File: src/rtl/pong_pkg.sv
// Pong game constants: state encoding, geometry defaults
// and derived centre/clamp positions shared with drawing logic.
package pong_pkg;

  typedef enum logic [1:0] {
    ST_IDLE  = 2'd0,
    ST_SERVE = 2'd1,
    ST_PLAY  = 2'd2,
    ST_OVER  = 2'd3
  } game_state_e;

  localparam int DEF_GRAPHICS_WIDTH   = 1280;
  localparam int DEF_GRAPHICS_HEIGHT  = 800;
  localparam int DEF_BORDER_WIDTH     = 50;
  localparam int DEF_PADDLE_X         = 110;
  localparam int DEF_PADDLE_WIDTH     = 20;
  localparam int DEF_PADDLE_LENGTH    = 200;
  localparam int DEF_PADDLE_SPEED     = 10;
  localparam int DEF_BALL_SIZE        = 16;
  localparam int DEF_BALL_SPEED       = 4;
  localparam int DEF_SERVE_FRAMES     = 60;
  localparam int DEF_START_LIVES      = 3;
  localparam int DEF_POSITION_REG_MAX = 11;

  localparam int BALL_X_CENTRE =
    DEF_GRAPHICS_WIDTH / 2 - DEF_BALL_SIZE / 2;
  localparam int BALL_Y_CENTRE =
    DEF_GRAPHICS_HEIGHT / 2 - DEF_BALL_SIZE / 2;
  localparam int PADDLE_Y_MIN = DEF_BORDER_WIDTH;
  localparam int PADDLE_Y_MAX =
    DEF_GRAPHICS_HEIGHT - DEF_BORDER_WIDTH - DEF_PADDLE_LENGTH;
  localparam int PADDLE_Y_RESET =
    (DEF_GRAPHICS_HEIGHT - DEF_PADDLE_LENGTH) / 2;

endpackage

File: src/rtl/pong_controller_if.sv
// Control/status bundle between the game FSM and the
// ball motion unit.
interface pong_controller_if;
  logic        step;
  logic        center;
  logic [11:0] paddle_y;
  logic [11:0] ball_x;
  logic [11:0] ball_y;
  logic        hit;
  logic        miss;

  modport master (
    output step, center, paddle_y,
    input  ball_x, ball_y, hit, miss
  );

  modport slave (
    input  step, center, paddle_y,
    output ball_x, ball_y, hit, miss
  );
endinterface

File: src/rtl/pong_ball.sv
// Ball motion with wall reflection, paddle hit and
// miss detection; all tests use pre-update values.
module pong_ball
  import pong_pkg::*;
#(
  parameter int GRAPHICS_WIDTH  = DEF_GRAPHICS_WIDTH,
  parameter int GRAPHICS_HEIGHT = DEF_GRAPHICS_HEIGHT,
  parameter int BORDER_WIDTH    = DEF_BORDER_WIDTH,
  parameter int PADDLE_X        = DEF_PADDLE_X,
  parameter int PADDLE_WIDTH    = DEF_PADDLE_WIDTH,
  parameter int PADDLE_LENGTH   = DEF_PADDLE_LENGTH,
  parameter int BALL_SIZE       = DEF_BALL_SIZE,
  parameter int BALL_SPEED      = DEF_BALL_SPEED
) (
  input logic i_clk,
  input logic i_reset,
  pong_controller_if.slave bus
);

  localparam logic [11:0] L_CX =
    12'(GRAPHICS_WIDTH / 2 - BALL_SIZE / 2);
  localparam logic [11:0] L_CY =
    12'(GRAPHICS_HEIGHT / 2 - BALL_SIZE / 2);
  localparam logic [11:0] L_SPD  = 12'(BALL_SPEED);
  localparam logic [11:0] L_SIZE = 12'(BALL_SIZE);
  localparam logic [11:0] L_PLEN = 12'(PADDLE_LENGTH);
  localparam logic [11:0] L_TOP  = 12'(BORDER_WIDTH);
  localparam logic [11:0] L_TOP_TH =
    12'(BORDER_WIDTH + BALL_SPEED);
  localparam logic [11:0] L_BOT_TH = 12'(GRAPHICS_HEIGHT
    - BORDER_WIDTH - BALL_SIZE - BALL_SPEED);
  localparam logic [11:0] L_BOT = L_BOT_TH + L_SPD;
  localparam logic [11:0] L_RGT_TH = 12'(GRAPHICS_WIDTH
    - BORDER_WIDTH - BALL_SIZE - BALL_SPEED);
  localparam logic [11:0] L_RGT = L_RGT_TH + L_SPD;
  localparam logic [11:0] L_HIT_LO =
    12'(PADDLE_X + PADDLE_WIDTH);
  localparam logic [11:0] L_HIT_HI = L_HIT_LO + L_SPD;
  localparam logic [11:0] L_MISS = L_TOP_TH;

  // dx: 1 = right, 0 = left; dy: 1 = down, 0 = up
  logic [11:0] r_x, r_y;
  logic        r_dx, r_dy;
  logic [11:0] w_x, w_y;
  logic        w_dx, w_dy, w_hit, w_miss;

  always_comb begin
    w_hit = ~r_dx
      && (r_x >= L_HIT_LO) && (r_x < L_HIT_HI)
      && ((r_y + L_SIZE) > bus.paddle_y)
      && (r_y < (bus.paddle_y + L_PLEN));
    w_miss = ~r_dx && ~w_hit && (r_x < L_MISS);
    w_x  = r_x;
    w_y  = r_y;
    w_dx = r_dx;
    w_dy = r_dy;
    if (r_dy) begin
      if (r_y > L_BOT_TH) begin
        w_y  = L_BOT;
        w_dy = 1'b0;
      end else begin
        w_y = r_y + L_SPD;
      end
    end else if (r_y < L_TOP_TH) begin
      w_y  = L_TOP;
      w_dy = 1'b1;
    end else begin
      w_y = r_y - L_SPD;
    end
    if (r_dx) begin
      if (r_x > L_RGT_TH) begin
        w_x  = L_RGT;
        w_dx = 1'b0;
      end else begin
        w_x = r_x + L_SPD;
      end
    end else if (w_hit) begin
      w_x  = L_HIT_LO;
      w_dx = 1'b1;
    end else if (!w_miss) begin
      w_x = r_x - L_SPD;
    end
  end

  always_ff @(posedge i_clk) begin
    if (i_reset || bus.center) begin
      r_x  <= L_CX;
      r_y  <= L_CY;
      r_dx <= 1'b0;
      r_dy <= 1'b1;
    end else if (bus.step) begin
      r_x  <= w_x;
      r_y  <= w_y;
      r_dx <= w_dx;
      r_dy <= w_dy;
    end
  end

  assign bus.ball_x = r_x;
  assign bus.ball_y = r_y;
  assign bus.hit    = w_hit;
  assign bus.miss   = w_miss;

endmodule

File: src/rtl/pong_controller.sv
// Pong game top: frame tick, game FSM, paddle and
// score/lives bookkeeping; ball motion lives in pong_ball.
module pong_controller
  import pong_pkg::*;
#(
  parameter int GRAPHICS_WIDTH   = DEF_GRAPHICS_WIDTH,
  parameter int GRAPHICS_HEIGHT  = DEF_GRAPHICS_HEIGHT,
  parameter int BORDER_WIDTH     = DEF_BORDER_WIDTH,
  parameter int PADDLE_X         = DEF_PADDLE_X,
  parameter int PADDLE_WIDTH     = DEF_PADDLE_WIDTH,
  parameter int PADDLE_LENGTH    = DEF_PADDLE_LENGTH,
  parameter int PADDLE_SPEED     = DEF_PADDLE_SPEED,
  parameter int BALL_SIZE        = DEF_BALL_SIZE,
  parameter int BALL_SPEED       = DEF_BALL_SPEED,
  parameter int SERVE_FRAMES     = DEF_SERVE_FRAMES,
  parameter int START_LIVES      = DEF_START_LIVES,
  parameter int POSITION_REG_MAX = DEF_POSITION_REG_MAX
) (
  input  logic        pixel_clock,
  input  logic        reset,
  input  logic        vga_vertical_sync,
  input  logic        button_north,
  input  logic        button_south,
  output logic [11:0] paddle_y,
  output logic [11:0] ball_x,
  output logic [11:0] ball_y,
  output logic        ball_visible,
  output logic [3:0]  score,
  output logic [1:0]  lives,
  output logic [1:0]  game_state
);

  localparam logic [11:0] L_P_MIN = 12'(BORDER_WIDTH);
  localparam logic [11:0] L_P_MAX = 12'(GRAPHICS_HEIGHT
    - BORDER_WIDTH - PADDLE_LENGTH);
  localparam logic [11:0] L_P_RST =
    12'((GRAPHICS_HEIGHT - PADDLE_LENGTH) / 2);
  localparam logic [11:0] L_P_SPD = 12'(PADDLE_SPEED);
  localparam logic [11:0] L_SERVE = 12'(SERVE_FRAMES);
  localparam logic [1:0]  L_LIVES = 2'(START_LIVES);

  game_state_e r_state, w_state;
  logic        r_vs_d;
  logic [11:0] r_paddle, w_paddle;
  logic [11:0] r_cnt, w_cnt;
  logic [3:0]  r_score, w_score;
  logic [1:0]  r_lives, w_lives;
  logic        r_visible;
  logic        w_tick, w_any, w_live;

  pong_controller_if u_bus ();

  pong_ball #(
    .GRAPHICS_WIDTH  (GRAPHICS_WIDTH),
    .GRAPHICS_HEIGHT (GRAPHICS_HEIGHT),
    .BORDER_WIDTH    (BORDER_WIDTH),
    .PADDLE_X        (PADDLE_X),
    .PADDLE_WIDTH    (PADDLE_WIDTH),
    .PADDLE_LENGTH   (PADDLE_LENGTH),
    .BALL_SIZE       (BALL_SIZE),
    .BALL_SPEED      (BALL_SPEED)
  ) u_ball (
    .i_clk   (pixel_clock),
    .i_reset (reset),
    .bus     (u_bus.slave)
  );

  assign w_tick = vga_vertical_sync & ~r_vs_d;
  assign w_any  = button_north | button_south;
  assign w_live = (r_state == ST_SERVE)
               || (r_state == ST_PLAY);

  // Ball recentres on every tick outside play and on a miss
  assign u_bus.step     = w_tick && (r_state == ST_PLAY);
  assign u_bus.center   = w_tick
    && ((r_state != ST_PLAY) || u_bus.miss);
  assign u_bus.paddle_y = r_paddle;

  always_comb begin
    w_state  = r_state;
    w_paddle = r_paddle;
    w_cnt    = r_cnt;
    w_score  = r_score;
    w_lives  = r_lives;
    unique case (r_state)
      ST_IDLE: begin
        if (w_any) begin
          w_state = ST_SERVE;
          w_score = 4'd0;
          w_lives = L_LIVES;
          w_cnt   = L_SERVE;
        end
      end
      ST_SERVE: begin
        if (r_cnt != 12'd0)
          w_cnt = r_cnt - 12'd1;
        if (r_cnt <= 12'd1)
          w_state = ST_PLAY;
      end
      ST_PLAY: begin
        if (u_bus.hit && (r_score != 4'd15))
          w_score = r_score + 4'd1;
        if (u_bus.miss) begin
          if (r_lives != 2'd0)
            w_lives = r_lives - 2'd1;
          if (r_lives <= 2'd1) begin
            w_state = ST_OVER;
          end else begin
            w_state = ST_SERVE;
            w_cnt   = L_SERVE;
          end
        end
      end
      ST_OVER: begin
        if (!w_any)
          w_state = ST_IDLE;
      end
      default: w_state = ST_IDLE;
    endcase
    if (w_live) begin
      unique case (1'b1)
        button_north && !button_south:
          w_paddle = (r_paddle < L_P_MIN + L_P_SPD)
            ? L_P_MIN : r_paddle - L_P_SPD;
        button_south && !button_north:
          w_paddle = (r_paddle > L_P_MAX - L_P_SPD)
            ? L_P_MAX : r_paddle + L_P_SPD;
        default: w_paddle = r_paddle;
      endcase
    end
  end

  always_ff @(posedge pixel_clock) begin
    if (reset) begin
      r_vs_d    <= 1'b1;
      r_state   <= ST_IDLE;
      r_paddle  <= L_P_RST;
      r_cnt     <= 12'd0;
      r_score   <= 4'd0;
      r_lives   <= L_LIVES;
      r_visible <= 1'b0;
    end else begin
      r_vs_d <= vga_vertical_sync;
      if (w_tick) begin
        r_state   <= w_state;
        r_paddle  <= w_paddle;
        r_cnt     <= w_cnt;
        r_score   <= w_score;
        r_lives   <= w_lives;
        r_visible <= (w_state == ST_SERVE)
                  || (w_state == ST_PLAY);
      end
    end
  end

  assign paddle_y     = r_paddle;
  assign ball_x       = u_bus.ball_x;
  assign ball_y       = u_bus.ball_y;
  assign ball_visible = r_visible;
  assign score        = r_score;
  assign lives        = r_lives;
  assign game_state   = r_state;

endmodule
File: config.mk
export PLATFORM = asap7
export DESIGN_NAME = pong_controller
export DESIGN_NICKNAME = d
export VERILOG_FILES = /design/src/rtl/pong_pkg.sv /design/src/rtl/pong_controller_if.sv /design/src/rtl/pong_ball.sv /design/src/rtl/pong_controller.sv
export SDC_FILE = /design/constraint.sdc
export NUM_CORES = 1
export LEC_CHECK = 0
export BUFFER_PORTS_ARGS = -buffer_cell BUFx2_ASAP7_75t_R
export CORE_MARGIN = 1
export CORE_UTILIZATION = 53
export CORNER = TC
export DETAILED_ROUTE_END_ITERATION = 10
export PLACE_DENSITY = 0.74
export SLEW_MARGIN = 20
export SYNTH_ARGS = -nofsm -noshare
export SYNTH_HDL_FRONTEND = slang
export SYNTH_SLANG_ARGS = --single-unit
File: constraint.sdc
# times in ps, capacitances in fF
create_clock -name pixel_clock -period 850 [get_ports pixel_clock]
set_input_delay 42.5 -clock pixel_clock [delete_from_list [all_inputs] [get_ports pixel_clock]]
set_output_delay 42.5 -clock pixel_clock [all_outputs]
set_load 0.5 [all_outputs]
Word-level counts from Yosys, hierarchy flattened
Index checks and enable logic that the tools add are counted.
{"block": "word_totals", "elab_cells": 115, "inputBits": 5, "out_inout_bits": 45, "reg_bits": 60}
{"block": "classes", "eq_ne": 14, "reduce_logical": 28, "muxes": 34, "n_addsub": 11, "magnitude_cmp": 12, "n_bitwise": 5}
{"cell": "12-bit 2-to-1 mux", "count": 13}
{"cell": "12-bit by 6-bit less-than comparator with 1-bit output (second input constant)", "count": 3}
{"cell": "12-bit case mux with 3 select lines", "count": 1}
{"cell": "12-bit by 3-bit adder with 12-bit output (second input constant)", "count": 2}
{"cell": "12-bit by 10-bit > comparator with 1-bit output (second input constant)", "count": 2}
{"cell": "12-bit case mux with 2 select lines", "count": 1}
{"cell": "12-bit by 3-bit subtractor with 12-bit output (second input constant)", "count": 2}
{"cell": "2-bit 2-to-1 mux", "count": 8}
{"cell": "12-bit by 4-bit adder with 12-bit output (second input constant)", "count": 1}
{"cell": "12-bit by 5-bit adder with 12-bit output (second input constant)", "count": 1}
{"cell": "12-bit by 8-bit adder with 12-bit output (second input constant)", "count": 1}
{"cell": "12-bit by 8-bit greater-or-equal comparator with 1-bit output (second input constant)", "count": 1}
{"cell": "12-bit by 11-bit > comparator with 1-bit output (second input constant)", "count": 1}
{"cell": "12-bit > comparator", "count": 1}
{"cell": "12-bit by 1-bit <= comparator with 1-bit output (second input constant)", "count": 1}
{"cell": "12-bit less-than comparator", "count": 1}
{"cell": "12-bit by 8-bit less-than comparator with 1-bit output (second input constant)", "count": 1}
{"cell": "12-bit nonzero test", "count": 1}
{"cell": "12-bit by 1-bit subtractor with 12-bit output (second input constant)", "count": 1}
{"cell": "12-bit by 4-bit subtractor with 12-bit output (second input constant)", "count": 1}
{"cell": "1-bit logical AND", "count": 11}
{"cell": "4-bit 2-to-1 mux", "count": 2}
{"cell": "2-bit inequality test (second input constant)", "count": 4}
{"cell": "2-bit case mux with 4 select lines", "count": 1}
{"cell": "other kinds (24)", "count": 42}

Longest topological paths before layout
Gate-level depths: netlist (run 1).
{"block": "logic_depth", "ltp_word": 12, "depth_mapped": 12, "ltp_nobuf": 10}

Hierarchy
A second synthesis (run 1) with hierarchy kept.
{"block": "unflattened", "cells_unflattened": 691, "hier_area_um2": 78.805}
{"mod": "pong_ball", "seq_area_each_um2": 6.998, "cells_each": 396, "n_inst": 1, "area_each_um2": 43.740}
{"mod": "pong_controller", "seq_area_each_um2": 9.623, "cells_each": 295, "n_inst": 1, "area_each_um2": 35.065}

Worst setup path after synthesis (run 1)
No wires, ideal clock.
{"block": "synth_timing", "path_kind": "reg-to-reg", "start": "reg u_ball.r_y[5] (netlist: u_ball.bus.ball_y[5])", "end": "reg u_ball.r_x[6] (netlist: u_ball.bus.ball_x[6])", "t_required_ps": 829.7, "period_less_slack_ps": 408.0, "path_slack_ps": 442.0, "path_stages_with_launch": 12, "arrival_time_ps": 387.8, "setup_time_ps": 20.3, "path_buffers": 1, "cell_sequence": "DFFHQNx1 OR5x1 BUFx3 OR2x2 OR3x1 OA211x2 AOI221x1 AO221x1 AO31x2 AND2x4 AO221x1 AO221x2"}
{"block": "synth_via", "elab_chain_cells": 10, "word_cells_on_any_way": 15, "cone_classes": "add/sub (1); order compare (2); eq/ne (1); mux (2); bitwise (1); reduce/logical (8)"}
{"item": "from (decl)", "line_no": "pong_ball.sv:42", "rtl": "logic [11:0] r_x, r_y;"}
{"item": "from (signal assigned)", "line_no": "pong_ball.sv:93", "rtl": "r_y <= w_y;"}
{"item": "12-bit by 5-bit adder with 12-bit output", "line_no": "pong_ball.sv:50", "rtl": "&& ((r_y + L_SIZE) > bus.paddle_y)"}
{"item": "12-bit > comparator", "line_no": "pong_ball.sv:50"}
{"item": "1-bit logical AND", "line_no": "pong_ball.sv:50"}
{"item": "1-bit logical AND (*)", "line_no": "pong_ball.sv:51", "rtl": "&& (r_y < (bus.paddle_y + L_PLEN));"}
{"item": "parallel branches: the longest is 6 deep, another holds 3-bit by 2-bit inequality test with 1-bit output"}
{"item": "to (signal assigned)", "line_no": "pong_ball.sv:92", "rtl": "r_x <= w_x;"}
{"item": "to (decl)", "line_no": "pong_ball.sv:42"}
Every way passes the cells marked *.
A chain may end at the register's enable or synchronous reset.

Final worst setup path (run 1)
Same ends and word-level chain as after synthesis.

==> results of run 1 <==
==> layout make-up <==
class                           instances  area [um^2]  area share, %
Sequential cell                        57        16.62          21.13
Timing Repair Buffer                   47        3.426          4.355
Inverter                               69        3.120          3.966
Clock inverter                          5        1.006          1.279
Tie cell                                3       0.1312         0.1668
Tap cell                               86        2.508          3.188
Multi-Input combinational cell        474        50.07          63.64
Clock buffer                           11        1.793          2.279
==> flip-flops by register name, summed over array words and instances (netlist names), 2 cells and up <==
signal	flops
u_ball.bus.ball_x	11
paddle_y	11
game_state	2
u_ball.bus.ball_y	11
lives	2
score	4
r_cnt	12
==> layout by cell type (no fill, tap or decap), types with 3 or more instances in the layout <==
master and count:
OR4x1 4, INVx2 5, BUFx4 9, TIELOx1 3, OA22x2 3, OA21x2 40
AOI221x1 7, NOR2x1 28, AOI21x1 21, AOI22x1 4, AO32x1 14, INVx1 63
OR3x1 33, OA211x2 18, XNOR2x2 20, AND2x2 47, OR2x2 13, AND4x1 17
BUFx2 47, OA31x2 3, OR5x1 3, AO22x1 6, AO221x1 17, AO21x1 69
AOI211x1 3, AND3x1 39, XOR2x2 3, OAI21x1 14, AND5x1 5, DFFHQNx1 57
NAND2x1 33
==> routing by layer <==
layer	GRT usage, %	vias to the layer above	part of all wire, %
M4	2.382	50	9.6
M2	23.38	3260	38
M5	2.897	0	2.6
M3	19.54	413	49
M6	0	0	0
M7	0	-	0
M1	-	2340	-
==> report_power, final <==
part	internal, mW	switching, mW	leakage [nW]	total (mW)
logic	0.00951	0.0106	66.8	0.0202
registers	0.0810	0.00242	12.4	0.0834
clock network	0.0467	0.0401	3.26	0.0868
==> stage by stage <==
step / hold WS, ps / cell area, um^2 / power, mW / utilization, % / setup slack [ps]
2_1_floorplan: 53.17 / 73.51 / 0.1047 / - / 442.0
3_3_place_gp: 62.38 / 75.80 / 0.1066 / 55.72 / 387.4
3_5_place_dp: 62.28 / 75.80 / 0.1068 / 55.72 / 382.0
4_1_cts: 15.60 / 78.67 / 0.1904 / 57.83 / 382.3
5_1_grt: 14.33 / 78.67 / 0.1945 / 57.83 / 364.3
6_report: 17.61 / 78.67 / 0.1905 / 57.83 / 378.9
==> path summary, 6_finish.rpt <==
| path | start | end | depth (start not counted) |
|---|---|---|---|
| setup / recovery | u_ball.bus.ball_y[5] | u_ball.bus.ball_x[6] | 10 |
| hold / removal | reset | paddle_y[1] | 2 |
| setup reg to reg | u_ball.bus.ball_y[5] | u_ball.bus.ball_x[6] | 10 |
| hold reg to reg | u_ball.bus.ball_x[1] | u_ball.bus.ball_x[1] | 1 |
==> logic make-up (layout without fill, tap and decap cells) <==
group           count (synthesis)  in the layout
compound gates                224            224
xor+xnor                       23             23
buf+inv                       116            132
flops                          57             57
other cells                     1              3
simple gates                  227            227
==> what timing repair did <==
item | in CTS | in global routing
hold buffers | 1 | 0
setup buffers | 0 | 0
endpoints found under the hold margin | 1 | 0
==> impl_metrics.py, run 1 <==
metrics = {
    "synthesis": {
        "syn_area_um2": 73.43,
        "synth_xor_area_share_pct": 5.024,
        "synth.distinct_cells": 41,
        "yosysWarningCount": 1,
        "synth_flop_cell": "DFFHQNx1",
        "syn-instance-count": 648,
        "seq_area_frac_synth_pct": 22.64,
        "synth_fa_ha_area_share_pct": 0,
        "synth_simple_gate_area_share_pct": 28.18,
        "synth_commonest_cells": "69 x AO21x1, 63 x INVx1, 57 x DFFHQNx1, 47 x AND2x2, 41 x BUFx2",
        "synth_top_cell_area_share_pct": 22.64,
        "synth.avg_cell_area_um2": 0.1133,
        "synth-seq-cells": 57,
        "synthArstFlopShare_pct": 0,
        "yosys.area.top_type": "DFFHQNx1",
        "synth_area_leaders": "DFFHQNx1 23%, AO21x1 8.2%, AND2x2 5.6%, OA21x2 5.6%, AND3x1 4.6%",
        "yosysMostFrequentCell": "AO21x1",
        "synth_comb_area_leader": "compound AO/OA/AOI/OAI gates",
        "synth-compound-area-share_pct": 34.99,
    },
    "route": {
        "wirelength_um": 1558,
        "vias": 6063,
        "route.detailed.drc": 0,
        "drt-pass1-iter-count": 4,
        "m4_length_um": 149,
        "ant_nets": 0,
        "drtIter0Drc": 224,
        "wl_m3_um": 771,
        "wl_per_cell_um": 2.072,
        "m2Wirelength_um": 596,
        "routed_via_density": 8.063,
    },
    "setup_path": {
        "crit_buf_inv": 0,
        "rrSetupSlack_ps": 379,
        "startpoint_type": "flip-flop",
        "max_stage_delay_ps": 96,
        "path_delay_family": "compound AO/OA/AOI/OAI gates",
        "endpoint_kind": "flip-flop",
        "arrival_ps": 524,
        "path_class": "reg -> reg",
        "crit_fanout": 15,
        "cp_cell_sequence": "OR5x1 -> OR2x2 -> OR3x1 -> OA211x2 -> AOI221x1 -> AO221x1 -> AO31x2 -> AND2x4 -> AO221x1 -> AO221x2",
        "critPathMostFrequentCell": "AO221x1",
        "cp_slowest_cell": "DFFHQNx1",
        "crit_required_ps": 903,
    },
    "clocking": {
        "cts_tree": "done",
        "clock_latency_ps": 66,
        "clk_pin_slew_ps": 26,
        "cts_buffers": 9,
        "cts_resized": 0,
        "clock_path_buffers": 2,
        "clockRootBuffer": "BUFx4",
        "cts-htree-levels": 3,
        "clock_sinks": 57,
    },
    "floorplanning": {
        "dieArea_um2": 189.6,
        "row_count": 43,
        "die_y_um": 13.77,
        "ios": 50,
        "die-width_um": 13.77,
        "start_util_pct": 53.97,
        "core_um2": 136.0,
    },
    "finish": {
        "nFillCells": 757,
        "stdcell_count": 752,
        "fin_nets": 666,
        "drive_above_1_share_pct": 33.18,
        "antenna_cells": 0,
        "syn2layout_area_growth_pct": 7.148,
    },
    "timing": {
        "worst_slew_pin_slew_ps": 172.0,
        "timing.fmax_ghz": 2.123,
        "max_slew_margin_pct": 46.24,
        "finalMaxSlewViolations": 0,
        "fin_crit_sh_pct": 55.42,
        "finalSetupViolations": 0,
        "hold_viol_final": 0,
        "skew_ps": 4.748,
        "period_minus_slack_ps": 471.1,
        "tns_ps": 0,
        "rsz0062_at_grt": "no",
    },
    "global_routing": {
        "grt_pass1_wl_um": 2532,
        "first_global_vias": 5385,
        "grt_max_degree": 21,
        "grt-ovfl-total": 0,
        "grt_util_all_layers_pct": 9.913,
    },
    "status": {
        "status": "completed",
    },
    "place": {
        "port_buffers": 46,
        "gp_congestion": 0.5571,
        "dp_hpwl_um": 1145,
        "place_inst": 735,
    },
    "worst_hold_path": {
        "hp-class": "in -> reg",
    },
    "pwr": {
        "irDropWorstVdd_v": 0.001103,
        "power_leakage_nw": 82.53,
        "power.density_nw_per_um2": 2421,
    },
    "flow_run": {
        "maxCapViolCount": 0,
    },
}
Note: power is estimated with default switching activity, not from simulation.
==> inputs of run 2 (changes only) <==
Clock period 850 ps to 487 ps, I/O delays scaled along.
==> impl_metrics.py, run 2 (synthesized netlist as in run 1, its figures left out) <==
metrics = {
    "status": {
        "status": "completed",
    },
    "timing": {
        "setup_ws_ps": 65.26,
        "max_slew_margin_pct": 54.16,
        "fin_crit_sh_pct": 86.60,
        "skew_ps": 4.066,
        "finalMaxSlewViolations": 0,
        "tns_ps": 0,
        "worst_slew_pin_slew_ps": 146.7,
        "timing.fmax_ghz": 2.371,
        "hold_viol_final": 0,
        "rsz0062_at_grt": "no",
        "finalSetupViolations": 0,
        "period_minus_slack_ps": 421.7,
    },
    "route": {
        "drtIter0Drc": 145,
        "m4_length_um": 175,
        "vias": 6133,
        "wl_per_cell_um": 2.032,
        "ant_nets": 0,
        "drt-pass1-iter-count": 4,
        "route.detailed.drc": 0,
        "m2Wirelength_um": 567,
        "wl_m3_um": 783,
        "wirelength_um": 1569,
        "routed_via_density": 7.944,
    },
    "floorplanning": {
        "start_util_pct": 53.97,
        "row_count": 43,
        "die-width_um": 13.77,
        "core_um2": 136.0,
        "dieArea_um2": 189.6,
        "die_y_um": 13.77,
        "ios": 50,
    },
    "clocking": {
        "cts_buffers": 9,
        "clock_sinks": 57,
        "clk_pin_slew_ps": 24,
        "clock_latency_ps": 64,
        "clockRootBuffer": "BUFx4",
        "cts-htree-levels": 3,
        "cts_tree": "done",
        "clock_path_buffers": 2,
        "post-cts-setup-buffers": 0,
    },
    "global_routing": {
        "grt_util_all_layers_pct": 9.989,
        "grt_pass1_wl_um": 2546,
        "grt_max_degree": 20,
        "grt-ovfl-total": 0,
        "first_global_vias": 5602,
    },
    "place": {
        "place_inst": 753,
        "place_area_um2": 77.38,
        "gp_congestion": 0.5742,
        "dp_hpwl_um": 1184,
        "port_buffers": 46,
        "place_ws_ps": 67.48,
    },
    "setup_path": {
        "crit_fanout": 8,
        "cp_slowest_cell": "OR5x1",
        "cp_cell_sequence": "OR5x1 -> OR2x2 -> OR3x1 -> OA211x2 -> AOI221x1 -> AO221x1 -> AO31x2 -> AND2x4 -> AO221x1 -> AO221x2",
        "crit_start": "u_ball.bus.ball_y[7]",
        "path_class": "reg -> reg",
        "path_delay_family": "compound AO/OA/AOI/OAI gates",
        "r2r_start": "u_ball.bus.ball_y[7]",
        "endpoint_kind": "flip-flop",
        "arrival_ps": 474,
        "max_stage_delay_ps": 74,
        "crit_buf_inv": 0,
        "startpoint_type": "flip-flop",
        "crit_required_ps": 539,
        "critPathMostFrequentCell": "AO221x1",
    },
    "worst_hold_path": {
        "min_from": "button_south",
        "hp-class": "in -> reg",
    },
    "finish": {
        "nFillCells": 778,
        "syn2layout_area_growth_pct": 9.253,
        "final_cell_mix": "69 x AO21x1, 63 x INVx1, 57 x DFFHQNx1",
        "regMostFlops": "r_cnt",
        "antenna_cells": 0,
        "design_area_um2": 80.22,
        "fin_nets": 686,
        "drive_above_1_share_pct": 35.13,
        "stdcell_count": 772,
        "layout_commonest_cell": "AO21x1",
        "largest_register_ffs": 12,
    },
    "flow_run": {
        "maxCapViolCount": 0,
    },
    "pwr": {
        "irDropWorstVdd_v": 0.001809,
        "p_total_mw": 0.3340,
        "power_leakage_nw": 86.44,
        "power.density_nw_per_um2": 4164,
    },
}
==> run 2: changes by cell type in the layout (fill, tap and decap cells not counted), sizes merged <==
cell / change
CKINVDC: -1
BUF: +21
==> run 2: layout make-up <==
cell class	instances	area [um^2]	area share (%)
Sequential cell	57	16.62	20.72
Clock buffer	12	1.997	2.490
Inverter	69	3.120	3.889
Timing Repair Buffer	67	5.147	6.416
Tap cell	86	2.508	3.126
Clock inverter	4	0.6269	0.7815
Tie cell	3	0.1312	0.1636
Multi-Input combinational cell	474	50.07	62.41
==> run 2: path summary, 6_finish.rpt <==
kind,to,slack [ps],cells past startpoint
setup / recovery,u_ball.bus.ball_x[6],65,10
hold / removal,paddle_y[11],7,3
setup reg to reg,u_ball.bus.ball_x[6],65,10
hold reg to reg,u_ball.bus.ball_x[1],63,1
==> run 2: per-stage QoR <==
stage	hold slack, ps	utilization (%)
after floorplan	35.02	-
after global placement	56.16	56.87
after detailed placement	56.51	56.87
after CTS	1.229	58.91
after global routing	6.758	58.96
final	6.674	58.96
==> run 2: what timing repair did <==
item / 4_1_cts / 5_1_grt
resized for setup: 0 / 0
hold buffers: 2 / 1
endpoints found under the hold margin: 2 / 1
==> run 2: where the power goes <==
part	total [mW]	internal, mW	switching, mW
clock network	0.153	0.0876	0.0649
logic	0.0361	0.0170	0.0191
registers	0.145	0.141	0.00383
total	0.334	0.246	0.0879
==> run 2: metal layers <==
layer	share of wire [%]	vias to the layer above	track usage [%]
M1	-	2380	-
M2	36	3299	22.70
M3	50	405	20.32
M4	11	49	2.548
M5	2.7	0	2.918
M6	0	0	0
M7	0	-	0
==> run 2: worst min-delay path, cell delays in order <==
cell and delay [ps]:
BUFx2 18, AO32x1 24, AOI211x1 16
==> inputs of run 3 (changes only) <==
Settings changed: HOLD_SLACK_MARGIN set to 3.0, SYNTH_HIERARCHICAL set to 1, SYNTH_MINIMUM_KEEP_SIZE set to 0.
==> impl_metrics.py, run 3 <==
metrics = {
    "timing": {
        "timing.fmax_ghz": 2.196,
        "worst_slew_pin_slew_ps": 133.5,
        "tns_ps": 0,
        "max_slew_margin_pct": 58.28,
        "rsz0062_at_grt": "no",
        "fin_crit_sh_pct": 93.52,
        "hold_viol_final": 0,
        "finalMaxSlewViolations": 0,
        "finalSetupViolations": 0,
        "skew_ps": 4.313,
        "period_minus_slack_ps": 455.5,
    },
    "setup_path": {
        "cp.depth": 11,
        "cp_cell_sequence": "BUFx3 -> XNOR2x2 -> OR3x1 -> AO32x1 -> OR5x1 -> OA211x2 -> OA211x2 -> AO21x1 -> NAND2x1 -> AO21x1 -> AO32x1",
        "arrival_ps": 505,
        "crit_fanout": 7,
        "crit_required_ps": 537,
        "cp_slowest_cell": "DFFHQNx1",
        "path_class": "reg -> reg",
        "path_delay_family": "compound AO/OA/AOI/OAI gates",
        "reg2regPathDepth": 11,
        "endpoint_kind": "flip-flop",
        "startpoint_type": "flip-flop",
        "crit_buf_inv": 1,
        "max_stage_delay_ps": 71,
    },
    "pwr": {
        "irDropWorstVdd_v": 0.001144,
        "power.density_nw_per_um2": 3606,
        "netSwitchingPower_mw": 0.08061,
        "pwr-share-seq_pct": 48.0,
        "p_clk_share_pct": 37.7,
        "power_leakage_nw": 91.32,
        "pwr-share-comb_pct": 14.3,
        "p_sw_share_pct": 26.48,
        "p_int_mw": 0.2237,
    },
    "synthesis": {
        "synth.distinct_cells": 45,
        "syn-instance-count": 691,
        "synth_top_cell_area_share_pct": 21.09,
        "seq_area_frac_synth_pct": 21.09,
        "yosysMostFrequentCell": "INVx1",
        "synthArstFlopShare_pct": 0,
        "synth_area_leaders": "DFFHQNx1 21%, OA21x2 6.3%, AO21x1 4.9%, OR3x1 4.4%, AND3x1 4.2%",
        "synth-seq-cells": 57,
        "synth_commonest_cells": "70 x INVx1, 57 x DFFHQNx1, 49 x OA21x2, 44 x AO21x1, 43 x BUFx2",
        "synth.avg_cell_area_um2": 0.1140,
        "synth_flop_cell": "DFFHQNx1",
        "yosys.area.top_type": "DFFHQNx1",
        "syn_area_um2": 78.81,
        "yosysWarningCount": 33,
    },
    "clocking": {
        "clock_path_buffers": 2,
        "post-cts-setup-buffers": 0,
        "clk_pin_slew_ps": 21,
        "cts_buffers": 9,
        "clock_latency_ps": 63,
        "cts_tree": "done",
        "clock_sinks": 57,
        "clockRootBuffer": "BUFx4",
        "cts-htree-levels": 3,
    },
    "floorplanning": {
        "die-width_um": 14.19,
        "ios": 50,
        "die_y_um": 14.19,
        "dieArea_um2": 201.4,
        "start_util_pct": 54.60,
        "row_count": 44,
        "core_um2": 144.3,
    },
    "place": {
        "dp_hpwl_um": 1278,
        "port_buffers": 46,
        "place_inst": 799,
        "gp_congestion": 0.5448,
    },
    "route": {
        "wl_per_cell_um": 2.070,
        "drt-pass1-iter-count": 4,
        "ant_nets": 0,
        "routed_via_density": 7.969,
        "drtIter0Drc": 191,
        "route.detailed.drc": 0,
        "vias": 6487,
        "wirelength_um": 1685,
    },
    "worst_hold_path": {
        "hold_depth": 2,
        "hp-class": "in -> reg",
    },
    "finish": {
        "antenna_cells": 0,
        "regMostFlops": "r_cnt",
        "drive_above_1_share_pct": 35.54,
        "stdcell_count": 814,
        "layout_commonest_cell": "INVx1",
        "fin_nets": 728,
        "final_cell_mix": "70 x INVx1, 57 x DFFHQNx1, 49 x OA21x2",
        "syn2layout_area_growth_pct": 7.104,
        "largest_register_ffs": 12,
    },
    "global_routing": {
        "grt_pass1_wl_um": 2704,
        "grt-ovfl-total": 0,
        "first_global_vias": 5847,
        "grt_util_all_layers_pct": 10.30,
        "grt_max_degree": 23,
    },
    "status": {
        "status": "completed",
    },
    "flow_run": {
        "maxCapViolCount": 0,
    },
}
[run 3: logic make-up after synthesis]
group	after synthesis	share of synthesized area, %
AO/OA/AOI/OAI	213	31.60
XOR/XNOR	27	5.513
adder cells (fa/ha/maj)	1	0.1665
buffers and inverters	131	10.18
flip-flops	57	21.09
other	2	0.1110
AND/OR/NAND/NOR	260	31.34
[run 3: path summary, 6_finish.rpt]
kind              slack (ps)            startpoint      endpoint
setup reg to reg          32  u_ball/bus.ball_y[6]      score[2]
hold / removal             6                 reset      r_cnt[3]
setup / recovery          32  u_ball/bus.ball_y[6]      score[2]
hold reg to reg           72          ball_visible  ball_visible
[run 3: timing repair]
| item | CTS | global route |
|---|---|---|
| gates resized for setup | 0 | 0 |
| hold buffers | 1 | 0 |
| endpoints found under the hold margin | 2 | 0 |
[run 3: area by class of cell]
type | count | area (um^2)
Tap cell | 88 | 2.566
Fill cell | 764 | 59.94
Clock buffer | 13 | 1.648
Sequential cell | 57 | 16.62
Inverter | 72 | 3.193
Clock inverter | 1 | 0.07290
Timing Repair Buffer | 76 | 5.963
Multi-Input combinational cell | 501 | 54.08
Tie cell | 6 | 0.2624
[run 3: power by group through the flow]
| stage | clock network (mW) | logic, mW | registers [mW] |
|---|---|---|---|
| 4_1_cts | 0.116 | 0.0434 | 0.146 |
| 5_1_grt | 0.121 | 0.0456 | 0.146 |
| 6_report | 0.115 | 0.0436 | 0.146 |
| 3_5_place_dp | 0 | 0.0432 | 0.151 |
| 3_3_place_gp | 0 | 0.0425 | 0.151 |
| 2_1_floorplan | 0 | 0.0410 | 0.150 |
[run 3: worst reg2reg max path: stages (launching register included)]
cell and delay (ps):
DFFHQNx1 71, BUFx3 34, XNOR2x2 44, OR3x1 28, AO32x1 36, OR5x1 55, OA211x2 35, OA211x2 42
AO21x1 32, NAND2x1 20, AO21x1 22, AO32x1 25
[run 3: through the flow]
stage | area [um^2] | setup WS (ps) | util, % | hold slack (ps) | power, mW
finish | 84.40 | 31.55 | 58.47 | 5.503 | 0.3044
floorplan | 78.98 | 9.861 | - | 35.02 | 0.1907
global route | 84.40 | 23.38 | 58.47 | 3.571 | 0.3129
CTS | 84.40 | 35.62 | 58.47 | 6.218 | 0.3051
detailed placement | 82.61 | 34.00 | 57.23 | 58.32 | 0.1946
global placement | 82.61 | 42.10 | 57.23 | 57.73 | 0.1937
[run 3: metal layers]
metal  wire length (um)  GRT usage, %  vias to the layer above
M4                  151         2.205                       68
M5                   56         3.305                        0
M2                  628         23.40                     3457
M3                  849         20.99                      414
M1                    -             -                     2548
M6                    0             0                        0
M7                    0             0                        -
